==> config.mk <==
export PLATFORM = ihp-sg13g2
export DESIGN_NAME = axis_addr_reader
export DESIGN_NICKNAME = d
export VERILOG_FILES = /design/src/rtl/axis_addr_reader.sv
export SDC_FILE = /design/constraint.sdc
export NUM_CORES = 1
export LEC_CHECK = 0
export ABC_AREA = 1
export BUFFER_PORTS_ARGS = -buffer_cell sg13g2_buf_4
export CAP_MARGIN = 20
export CORE_ASPECT_RATIO = 1.1
export CORE_MARGIN = 20
export CORE_UTILIZATION = 53
export CTS_CLUSTER_DIAMETER = 60
export CTS_CLUSTER_SIZE = 5
export DETAILED_ROUTE_END_ITERATION = 10
export PLACE_DENSITY = 0.95
export SYNTH_ARGS = -nofsm -noshare
export SYNTH_HDL_FRONTEND = slang
export SYNTH_SLANG_ARGS = --single-unit
==> constraint.sdc <==
create_clock -name clk -period 2.8 [get_ports clk]
set_clock_uncertainty 0.1 [all_clocks]
set_input_delay 0.42 -clock clk [delete_from_list [all_inputs] [get_ports clk]]
set_output_delay 0.42 -clock clk [all_outputs]
set_load 0.02 [all_outputs]
==> src/rtl/axis_addr_reader.sv <==
// Address-stream to AXI4-Lite read bridge: one AR per input address, read data streamed out in order.
// Build option: define ERR_COUNT_EN to count non-OKAY read responses on err_count.
module axis_addr_reader #(
    parameter int MAX_OUTSTANDING = 4
) (
    input  logic        clk,
    input  logic        rst,
    input  logic [31:0] S_AXIS_TDATA,
    input  logic        S_AXIS_TVALID,
    input  logic        S_AXIS_TLAST,
    output logic        S_AXIS_TREADY,
    output logic [31:0] M_AXI_ARADDR,
    output logic        M_AXI_ARVALID,
    input  logic        M_AXI_ARREADY,
    output logic [2:0]  M_AXI_ARPROT,
    input  logic [31:0] M_AXI_RDATA,
    input  logic [1:0]  M_AXI_RRESP,
    input  logic        M_AXI_RVALID,
    output logic        M_AXI_RREADY,
    output logic [31:0] M_AXIS_TDATA,
    output logic        M_AXIS_TLAST,
    output logic        M_AXIS_TVALID,
    input  logic        M_AXIS_TREADY,
    output logic [15:0] err_count
);
    localparam int CNT_W = $clog2(MAX_OUTSTANDING + 1);
    localparam int PTR_W = $clog2(MAX_OUTSTANDING);
    localparam logic [CNT_W-1:0] MAX_CNT = CNT_W'(MAX_OUTSTANDING);

    logic [CNT_W-1:0]           outstanding;
    logic [MAX_OUTSTANDING-1:0] tag_mem;
    logic [PTR_W-1:0]           tag_wr_ptr;
    logic [PTR_W-1:0]           tag_rd_ptr;
    logic                       s_fire;
    logic                       r_fire;
    logic                       m_fire;

    // Outstanding counts until the beat leaves M_AXIS, so it also bounds the tag FIFO occupancy.
    assign S_AXIS_TREADY = !rst && (outstanding < MAX_CNT) && (!M_AXI_ARVALID || M_AXI_ARREADY);
    assign M_AXI_RREADY  = !rst && (!M_AXIS_TVALID || M_AXIS_TREADY);
    assign M_AXI_ARPROT  = 3'b000;

    assign s_fire = S_AXIS_TVALID && S_AXIS_TREADY;
    assign r_fire = M_AXI_RVALID && M_AXI_RREADY;
    assign m_fire = M_AXIS_TVALID && M_AXIS_TREADY;

    // NOTE: state is updated with non-blocking assignments so every block sees pre-edge values.
    always_ff @(posedge clk) begin
        if (rst) begin
            M_AXI_ARVALID <= 1'b0;
            M_AXI_ARADDR  <= '0;
        end else if (s_fire) begin
            M_AXI_ARVALID <= 1'b1;
            M_AXI_ARADDR  <= S_AXIS_TDATA;
        end else if (M_AXI_ARREADY) begin
            M_AXI_ARVALID <= 1'b0;
        end
    end

    always_ff @(posedge clk) begin
        if (rst) begin
            outstanding <= '0;
        end else begin
            case ({s_fire, m_fire})
                2'b10:   outstanding <= outstanding + CNT_W'(1);
                2'b01:   outstanding <= outstanding - CNT_W'(1);
                default: outstanding <= outstanding;
            endcase
        end
    end

    // NOTE: the tag store is only MAX_OUTSTANDING flops, so it is cleared along with its pointers.
    always_ff @(posedge clk) begin
        if (rst) begin
            tag_mem    <= '0;
            tag_wr_ptr <= '0;
            tag_rd_ptr <= '0;
        end else begin
            if (s_fire) begin
                tag_mem[tag_wr_ptr] <= S_AXIS_TLAST;
                tag_wr_ptr          <= tag_wr_ptr + PTR_W'(1);
            end
            if (r_fire) begin
                tag_rd_ptr <= tag_rd_ptr + PTR_W'(1);
            end
        end
    end

    always_ff @(posedge clk) begin
        if (rst) begin
            M_AXIS_TVALID <= 1'b0;
            M_AXIS_TDATA  <= '0;
            M_AXIS_TLAST  <= 1'b0;
        end else if (r_fire) begin
            M_AXIS_TVALID <= 1'b1;
            M_AXIS_TDATA  <= M_AXI_RDATA;
            M_AXIS_TLAST  <= tag_mem[tag_rd_ptr];
        end else if (m_fire) begin
            M_AXIS_TVALID <= 1'b0;
        end
    end

`ifdef ERR_COUNT_EN
    always_ff @(posedge clk) begin
        if (rst) begin
            err_count <= '0;
        end else if (r_fire && (M_AXI_RRESP != 2'b00) && (err_count != 16'hFFFF)) begin
            err_count <= err_count + 16'd1;
        end
    end
`else
    // Response code is deliberately ignored in this build; data is forwarded either way.
    logic unused_rresp;
    assign unused_rresp = ^M_AXI_RRESP;
    assign err_count    = 16'h0000;
`endif

endmodule
==> results of run 1 <==
layer usage:
metal,vias to the layer above,part of all wire
Metal5,-,0
Metal4,0,0.018
Metal3,53,0.42
Metal2,1379,0.56
Metal1,1689,-
final cells by class:
cell class              count  share of cell area
repair buffers            171               0.240
multi-input cells         192               0.188
tie cells                  97              0.0752
clock inverters             2             0.00116
clock buffers              17              0.0419
flip-flops and latches     78               0.408
inverters                  76              0.0450
cell families after synthesis:
kind of cell / synth area share
buffers and inverters: 0.147
AOI/OAI and AO/OA: 0.151
and+or+nand+nor: 0.115
DFF: 0.583
other: 0.00221
xor gates and xnor gates: 0.00221
power breakdown:
group / switching, uW / internal [uW] / total (uW)
registers: 29.4 / 1600 / 1630
clock network: 279 / 432 / 711
logic: 167 / 146 / 313
total: 475 / 2180 / 2650
metrics by stage:
step	hold slack, ps	cell area [um2]	utilization	total power (uW)
after global placement	178	8950	0.748	1940
final	146	9360	0.781	2650
after floorplan	162	7250	-	1800
after global routing	117	9360	0.781	2740
after detailed placement	175	8950	0.748	1950
after CTS	134	9360	0.781	2670
sequential cells by signal (all words and copies together), names as in the netlist:
register	flops
M_AXIS_TLAST	1
M_AXIS_TDATA	32
M_AXI_ARADDR	32
tag_mem	4
M_AXIS_TVALID	1
M_AXI_ARVALID	1
tag_wr_ptr	2
tag_rd_ptr	2
outstanding	3
Yosys cell counts:
cell,n,area [um2]
buf_2,5,45.4
nor3_2,3,49.0
nor2b_1,4,36.3
inv_2,1,7.26
inv_1,74,403
nor2_1,10,72.6
dfrbpq_1,78,3820
tiehi,1,7.26
xnor2_1,1,14.5
buf_4,8,116
buf_16,3,136
nand2_2,3,32.7
nand2_1,12,87.1
buf_1,24,174
inv_4,1,10.9
and3_1,1,12.7
a21oi_1,38,345
nor3_1,6,54.4
buf_8,3,70.8
o21ai_1,68,617
nor2_2,4,43.5
a21o_1,1,12.7
tielo,1,7.26
nand3_1,39,354
nor2b_2,1,12.7
a21oi_2,1,14.5
final timing paths:
path / from / endpoint / slack [ps] / cells past startpoint
max: M_AXIS_TVALID / M_AXIS_TDATA[6] / 1360 / 9
min: rst / M_AXI_ARVALID / 150 / 2
max reg2reg: M_AXIS_TVALID / M_AXIS_TDATA[6] / 1360 / 9
min reg2reg: tag_mem[1] / tag_mem[1] / 180 / 2
==> results.yml, run 1 <==
route:
  ant_nets: 0
  drt_first_pass_iters: 4
  dr_total_vias: 3121
  wl_metal3_um: 6340
  routed_wl_um: 14900
  wl_metal2_um: 8320
  viasPerCell: 4.93
  dr_wl_metal4_um: 264
  wl_per_cell_um: 23.6
  drt_iter0_markers: 127
  drc: 0
synth:
  ys_ff_latch: 78
  yosysSeqAreaShare: 0.583
  syn-cell-area_um2: 6560
  synth_area_per_cell_um2: 16.8
  ys_warn_count: 1
  synth.distinct_cells: 26
  netlist_instances: 391
pwr:
  p_leak_uw: 0.239
  p_per_area_nw_per_um2: 283
  irDropWorstVdd_uv: 6530
placed_design:
  dp_slack_ps: 1090
  port_buffers: 139
  dp_cells: 614
  dp_hpwl_um: 12700
  place_congestion: 0.587
global_route:
  grt.metal4_usage: 0.00165
  metal2_usage: 0.237
  grt_first_pass_wirelength_um: 22600
  grt_pass1_vias: 3157
  antenna_found_initial: 0
  grt_overflow: 0
  grt_max_degree: 17
  metal3_usage: 0.137
  top_usage_layer: "Metal2"
  gr-usage-all-layers: 0.0906
timing:
  rsz0062_at_grt: "no"
  min_period_ps: 1440
  hold_viol: 0
  slew_headroom: 0.921
  fin_setup_tns_ps: 0
  finalSetupViolCount: 0
  fin_ws_ps: 1360
  min_period_over_period: 0.514
  drv_fanout: 1
  worstMarginPinSlew_ps: 197
  drv_slew: 0
  timing.fmax_ghz: 0.695
setup_path:
  worstPathRequired_ps: 2900
  cpLargestDelayFamily: "buffers and inverters"
  worst_path_most_repeated_cell: "buf_1"
  startpoint_type: "flop"
  critical-path-max-stage-delay_ps: 200
  crit_type: "reg -> reg"
  cp_cell_sequence: "inv_1, nor2_2, nor2_2, nand2_1, buf_1, buf_1, buf_1, nand3_1, o21ai_1"
  crit_path_end_kind: "flop"
  cpMaxStageDelayCell: "dfrbpq_1"
  critical_path.max_fanout: 8
  arrival_ps: 1540
  path_buf_inv: 4
final_layout:
  drive_gt1_frac: 0.269
  stdcell_count: 633
  syn_to_final_growth_pct: 42.7
  layout_common_cells: "buf_4 (140), dfrbpq_1 (78), tiehi (78)"
  mostFrequentLayoutCell: "buf_4"
  multi_input_area_um2: 1760
  nNetsFinal: 706
  antenna_cells: 0
  final-seq-area_um2: 3820
  nFillCells: 498
cts:
  insertion_delay_ps: 330
  postCtsHoldBufs: 0
  postCtsSetupRepairBufs: 0
  clockBufferDepth: 2
  post_cts_resized: 0
  clk_pin_slew_ps: 30
  cts_htree_levels: 4
  cts_sinks: 78
  cts_tree: "done"
  cts_root_buf: "buf_4"
  cts_buffers: 17
floorplan:
  die_height_um: 157
  fp-row-count: 30
  dieArea_um2: 22900
  taps: 0
  core_area_um2: 12000
  die_w_um: 146
  ios: 161
  start_util: 0.548
job:
  cap_violations: 0
min_path:
  hp-class: "in -> reg"
run_status:
  status: "finished, violations left"
  violations: "fanout limit"
Power figures use the tool's default switching activity.
==> run 2: changes to the inputs <==
--- a/config.mk
+++ b/config.mk
@@ -10,11 +10,11 @@
 export CAP_MARGIN = 20
 export CORE_ASPECT_RATIO = 1.1
 export CORE_MARGIN = 20
-export CORE_UTILIZATION = 53
+export CORE_UTILIZATION = 49
 export CTS_CLUSTER_DIAMETER = 60
 export CTS_CLUSTER_SIZE = 5
 export DETAILED_ROUTE_END_ITERATION = 10
-export PLACE_DENSITY = 0.95
+export PLACE_DENSITY = 0.89
 export SYNTH_ARGS = -nofsm -noshare
 export SYNTH_HDL_FRONTEND = slang
 export SYNTH_SLANG_ARGS = --single-unit
==> constraint.sdc (replaced) <==
create_clock -name clk -period 1.4 [get_ports clk]
set_clock_uncertainty 0.1 [all_clocks]
set_input_delay 0.21 -clock clk [delete_from_list [all_inputs] [get_ports clk]]
set_output_delay 0.21 -clock clk [all_outputs]
set_load 0.02 [all_outputs]
==> results.yml, run 2 (synthesized netlist as in run 1, its figures left out) <==
placed_design:
  dp_hpwl_um: 12600
  place_congestion: 0.582
  port_buffers: 139
  dp_slack_ps: 162
cts:
  clk_pin_slew_ps: 30
  clockBufferDepth: 2
  cts_buffers: 17
  post_cts_resized: 0
  cts_htree_levels: 4
  cts_tree: "done"
  cts_sinks: 78
  cts_root_buf: "buf_4"
  postCtsSetupRepairBufs: 0
  postCtsHoldBufs: 62
  insertion_delay_ps: 330
route:
  viasPerCell: 5.23
  routed_wl_um: 19200
  drt_iter0_markers: 224
  drt_first_pass_iters: 4
  dr_total_vias: 3702
  wl_per_cell_um: 27.1
  drc: 0
  ant_nets: 0
floorplan:
  ios: 161
  fp-row-count: 31
  taps: 0
  core_area_um2: 12900
  die_height_um: 161
  start_util: 0.509
  dieArea_um2: 24200
  die_w_um: 150
global_route:
  antenna_found_initial: 0
  grt_overflow: 0
  gr-usage-all-layers: 0.110
  grt_pass1_vias: 3778
  grt_max_degree: 17
  grt_first_pass_wirelength_um: 28500
setup_path:
  reg2reg_depth: 6
  r2r_slack_ps: 210
  critical-path-max-stage-delay_ps: 360
  r2r_end: "M_AXI_ARADDR[19]"
  startpoint_type: "input pin"
  cpLargestDelayFamily: "buffers and inverters"
  cp_cell_sequence: "dlygate4sd3_1, buf_4, nor2_2, nand3_1, buf_2, buf_1, o21ai_1, a21oi_1"
  cp-endpoint: "M_AXI_ARADDR[19]"
  r2r-start: "outstanding[2]"
  critical_path.max_fanout: 7
  cpMaxStageDelayCell: "dlygate4sd3_1"
  arrival_ps: 1450
  worstPathRequired_ps: 1510
  crit_type: "in -> reg"
  crit_path_start: "rst"
  cp_num_cells: 8
  path_buf_inv: 4
  crit_path_end_kind: "flop"
timing:
  hold_slack_ps: 19.5
  timing.fmax_ghz: 0.745
  fin_setup_tns_ps: 0
  drv_slew: 0
  min_period_ps: 1340
  rsz0062_at_grt: "no"
  worstMarginPinSlew_ps: 190
  min_period_over_period: 0.958
  hold_viol: 0
  drv_fanout: 1
  finalSetupViolCount: 0
  fin_ws_ps: 58.3
  slew_headroom: 0.924
run_status:
  violations: "fanout limit"
  status: "finished, violations left"
final_layout:
  mostFrequentLayoutCell: "buf_4"
  nFillCells: 407
  antenna_cells: 0
  largestRegisters: "M_AXIS_TDATA x32, M_AXI_ARADDR x32, tag_mem x4"
  drive_gt1_frac: 0.254
  syn_to_final_growth_pct: 60.7
  nNetsFinal: 781
  layout_common_cells: "buf_4 (140), dfrbpq_1 (78), tiehi (78)"
  final_util: 0.818
pwr:
  p_per_area_nw_per_um2: 523
  power_uw: 5510
  irDropWorstVdd_uv: 13100
  p_leak_uw: 0.265
job:
  cap_violations: 0
min_path:
  hp-class: "in -> reg"
-- run 2: cell count changes in the layout (fill, tap and decap cells not counted) --
cell and change:
dlygate4sd3_1 +63, buf_2 +7, buf_8 +3, buf_1 +2
-- run 2: final cells by class --
cell class                 count  area (um2)  area share
tie                           97         704      0.0668
clock inverter                 2        10.9     0.00103
sequential                    78        3820       0.363
multi-input combinational    192        1760       0.167
inverter                      76         421      0.0400
timing repair buffer         246        3430       0.325
clock buffer                  17         392      0.0372
-- run 2: worst min-delay path by stage --
stage / startpoint / to / slack [ps] / depth (start not counted)
2_1_floorplan: tag_mem[1] / tag_mem[1] / 160 / 2
3_3_place_gp: M_AXI_ARADDR[31] / M_AXI_ARADDR[31] / 180 / 2
3_5_place_dp: tag_mem[1] / tag_mem[1] / 180 / 2
4_1_cts: S_AXIS_TDATA[27] / M_AXI_ARADDR[27] / 10 / 3
5_1_grt: S_AXIS_TDATA[27] / M_AXI_ARADDR[27] / 10 / 3
6_report: M_AXIS_TREADY / M_AXIS_TVALID / 20 / 4
-- run 2: power by group --
group / total (uW) / switching (uW) / internal, uW
Combinational: 789 / 389 / 400
Clock: 1460 / 592 / 865
Sequential: 3260 / 66.5 / 3200
Total: 5510 / 1050 / 4460
-- run 2: through the flow --
stage          instances  area [um2]
2_1_floorplan        486        7250
3_3_place_gp         626        9100
3_5_place_dp         626        9100
4_1_cts              707       10500
5_1_grt              708       10500
6_report             708       10500
-- run 2: worst min-delay path: stages --
cell	delay [ps]
buf_4	70
nor2_2	40
inv_1	30
a21oi_1	60
-- run 2: layer usage --
layer	vias to the layer above	wire length [um]	GRT usage
Metal1	1837	-	-
Metal2	1724	10500	0.291
Metal3	139	7860	0.155
Metal4	2	838	0.00751
Metal5	-	1	0
==> run 3: changes to the inputs <==
--- a/config.mk
+++ b/config.mk
@@ -8,7 +8,6 @@
 export ABC_AREA = 1
 export BUFFER_PORTS_ARGS = -buffer_cell sg13g2_buf_4
 export CAP_MARGIN = 20
-export CORE_ASPECT_RATIO = 1.1
 export CORE_MARGIN = 20
 export CORE_UTILIZATION = 49
 export CTS_CLUSTER_DIAMETER = 60
==> constraint.sdc (replaced) <==
create_clock -name clk -period 1.4 [get_ports clk]
set_clock_uncertainty 0.1 [all_clocks]
set_input_delay 0.28 -clock clk [delete_from_list [all_inputs] [get_ports clk]]
set_output_delay 0.28 -clock clk [all_outputs]
set_load 0.02 [all_outputs]
==> results.yml, run 3 (synthesized netlist as in run 1, its figures left out) <==
run_status:
  status: "finished, violations left"
  violations: "fanout limit"
cts:
  cts_root_buf: "buf_4"
  cts_sinks: 78
  clk_pin_slew_ps: 30
  insertion_delay_ps: 330
  postCtsSetupRepairBufs: 0
  cts_buffers: 17
  cts_tree: "done"
  cts_htree_levels: 4
  clockBufferDepth: 2
setup_path:
  arrival_ps: 1350
  worstPathRequired_ps: 1510
  cp_cell_sequence: "inv_1, nor2_2, nor2_2, nand2_1, buf_8, buf_1, nand3_1, o21ai_1"
  worst_path_most_repeated_cell: "nor2_2"
  critical_path.max_fanout: 8
  crit_path_end_kind: "flop"
  startpoint_type: "flop"
  critical-path-max-stage-delay_ps: 270
  cpMaxStageDelayCell: "nand2_1"
  crit_type: "reg -> reg"
global_route:
  gr-usage-all-layers: 0.0879
  grt_pass1_vias: 3268
  grt_overflow: 0
  grt_first_pass_wirelength_um: 23200
  antenna_found_initial: 0
  grt_max_degree: 17
final_layout:
  antenna_cells: 0
  nNetsFinal: 717
  layout_common_cells: "buf_4 (141), dfrbpq_1 (78), tiehi (78)"
  mostFrequentLayoutCell: "buf_4"
  drive_gt1_frac: 0.281
  syn_to_final_growth_pct: 45.8
  nFillCells: 538
  largestRegisters: "M_AXIS_TDATA x32, M_AXI_ARADDR x32, tag_mem x4"
timing:
  slew_headroom: 0.881
  min_period_over_period: 0.885
  finalSetupViolCount: 0
  worstMarginPinSlew_ps: 299
  timing.fmax_ghz: 0.807
  fin_setup_tns_ps: 0
  hold_viol: 0
  min_period_ps: 1240
  rsz0062_at_grt: "no"
  drv_fanout: 1
  fin_ws_ps: 160
  drv_slew: 0
floorplan:
  ios: 161
  dieArea_um2: 24200
  fp-row-count: 29
  core_area_um2: 12600
  start_util: 0.519
  die_height_um: 156
  die_w_um: 156
  taps: 0
placed_design:
  dp_hpwl_um: 13200
  place_congestion: 0.596
  port_buffers: 139
  dp_slack_ps: 43.2
route:
  wl_per_cell_um: 23.9
  dr_wl_metal4_um: 240
  viasPerCell: 4.86
  drc: 0
  ant_nets: 0
  drt_iter0_markers: 183
  drt_first_pass_iters: 4
  dr_total_vias: 3129
  wl_metal3_um: 7130
  routed_wl_um: 15400
  wl_metal2_um: 8040
pwr:
  p_per_area_nw_per_um2: 559
  irDropWorstVdd_uv: 4870
  power_uw: 5350
  p_leak_uw: 0.272
job:
  cap_violations: 0
min_path:
  hp-class: "in -> reg"
-- run 3: cell count changes in the layout (fill, tap and decap cells not counted) --
| cell | change |
|---|---|
| buf_2 | -3 |
| dlygate4sd3_1 | -62 |
| buf_1 | -3 |
| buf_4 | +1 |
| buf_8 | +3 |
-- run 3: metrics by stage --
stage | util | hold WS [ps] | instances | area, um2
final | 0.757 | 20.8 | 644 | 9560
after global routing | 0.757 | 2.00 | 644 | 9560
after CTS | 0.756 | 4.04 | 643 | 9540
after detailed placement | 0.724 | 182 | 624 | 9140
after global placement | 0.724 | 178 | 624 | 9140
after floorplan | - | 162 | 486 | 7250
-- run 3: repair_timing --
item,CTS,global route
endpoints found under the setup margin,0,0
hold endpoints to repair,0,2
gates resized for setup,0,0
hold buffers,0,1
-- run 3: worst max-delay path, delay by kind of cell, from the launching register on --
family / cells / cell delay [ps]
buffers and inverters: 3 / 340
DFF: 1 / 190
and+or+nand+nor: 4 / 440
AOI/OAI and AO/OA: 1 / 50
-- run 3: layer usage --
metal,vias up,share of wire,track usage
Metal5,-,0,0
Metal4,0,0.016,0
Metal3,63,0.46,0.140
Metal2,1355,0.52,0.221
Metal1,1711,-,-
-- run 3: path summary, 6_finish.rpt --
path	startpoint	endpoint	slack (ps)	cells after the start
setup / recovery	M_AXIS_TVALID	M_AXIS_TDATA[30]	160	8
hold / removal	M_AXI_RDATA[15]	M_AXIS_TDATA[15]	20	3
hold reg to reg	M_AXI_ARADDR[20]	M_AXI_ARADDR[20]	190	2
setup reg to reg	M_AXIS_TVALID	M_AXIS_TDATA[30]	160	8
-- run 3: layout make-up --
| cell class | count | area, um2 | area share |
|---|---|---|---|
| flip-flops and latches | 78 | 3820 | 0.400 |
| repair buffers | 182 | 2450 | 0.256 |
| multi-input cells | 192 | 1760 | 0.184 |
| tie cells | 97 | 704 | 0.0737 |
| inverters | 76 | 421 | 0.0440 |
| clock buffers | 17 | 392 | 0.0410 |
| clock inverters | 2 | 10.9 | 0.00114 |
-- run 3: power breakdown --
part	internal (uW)	switching (uW)
clock network	864	568
registers	3200	60.1
logic	315	340
total	4380	968
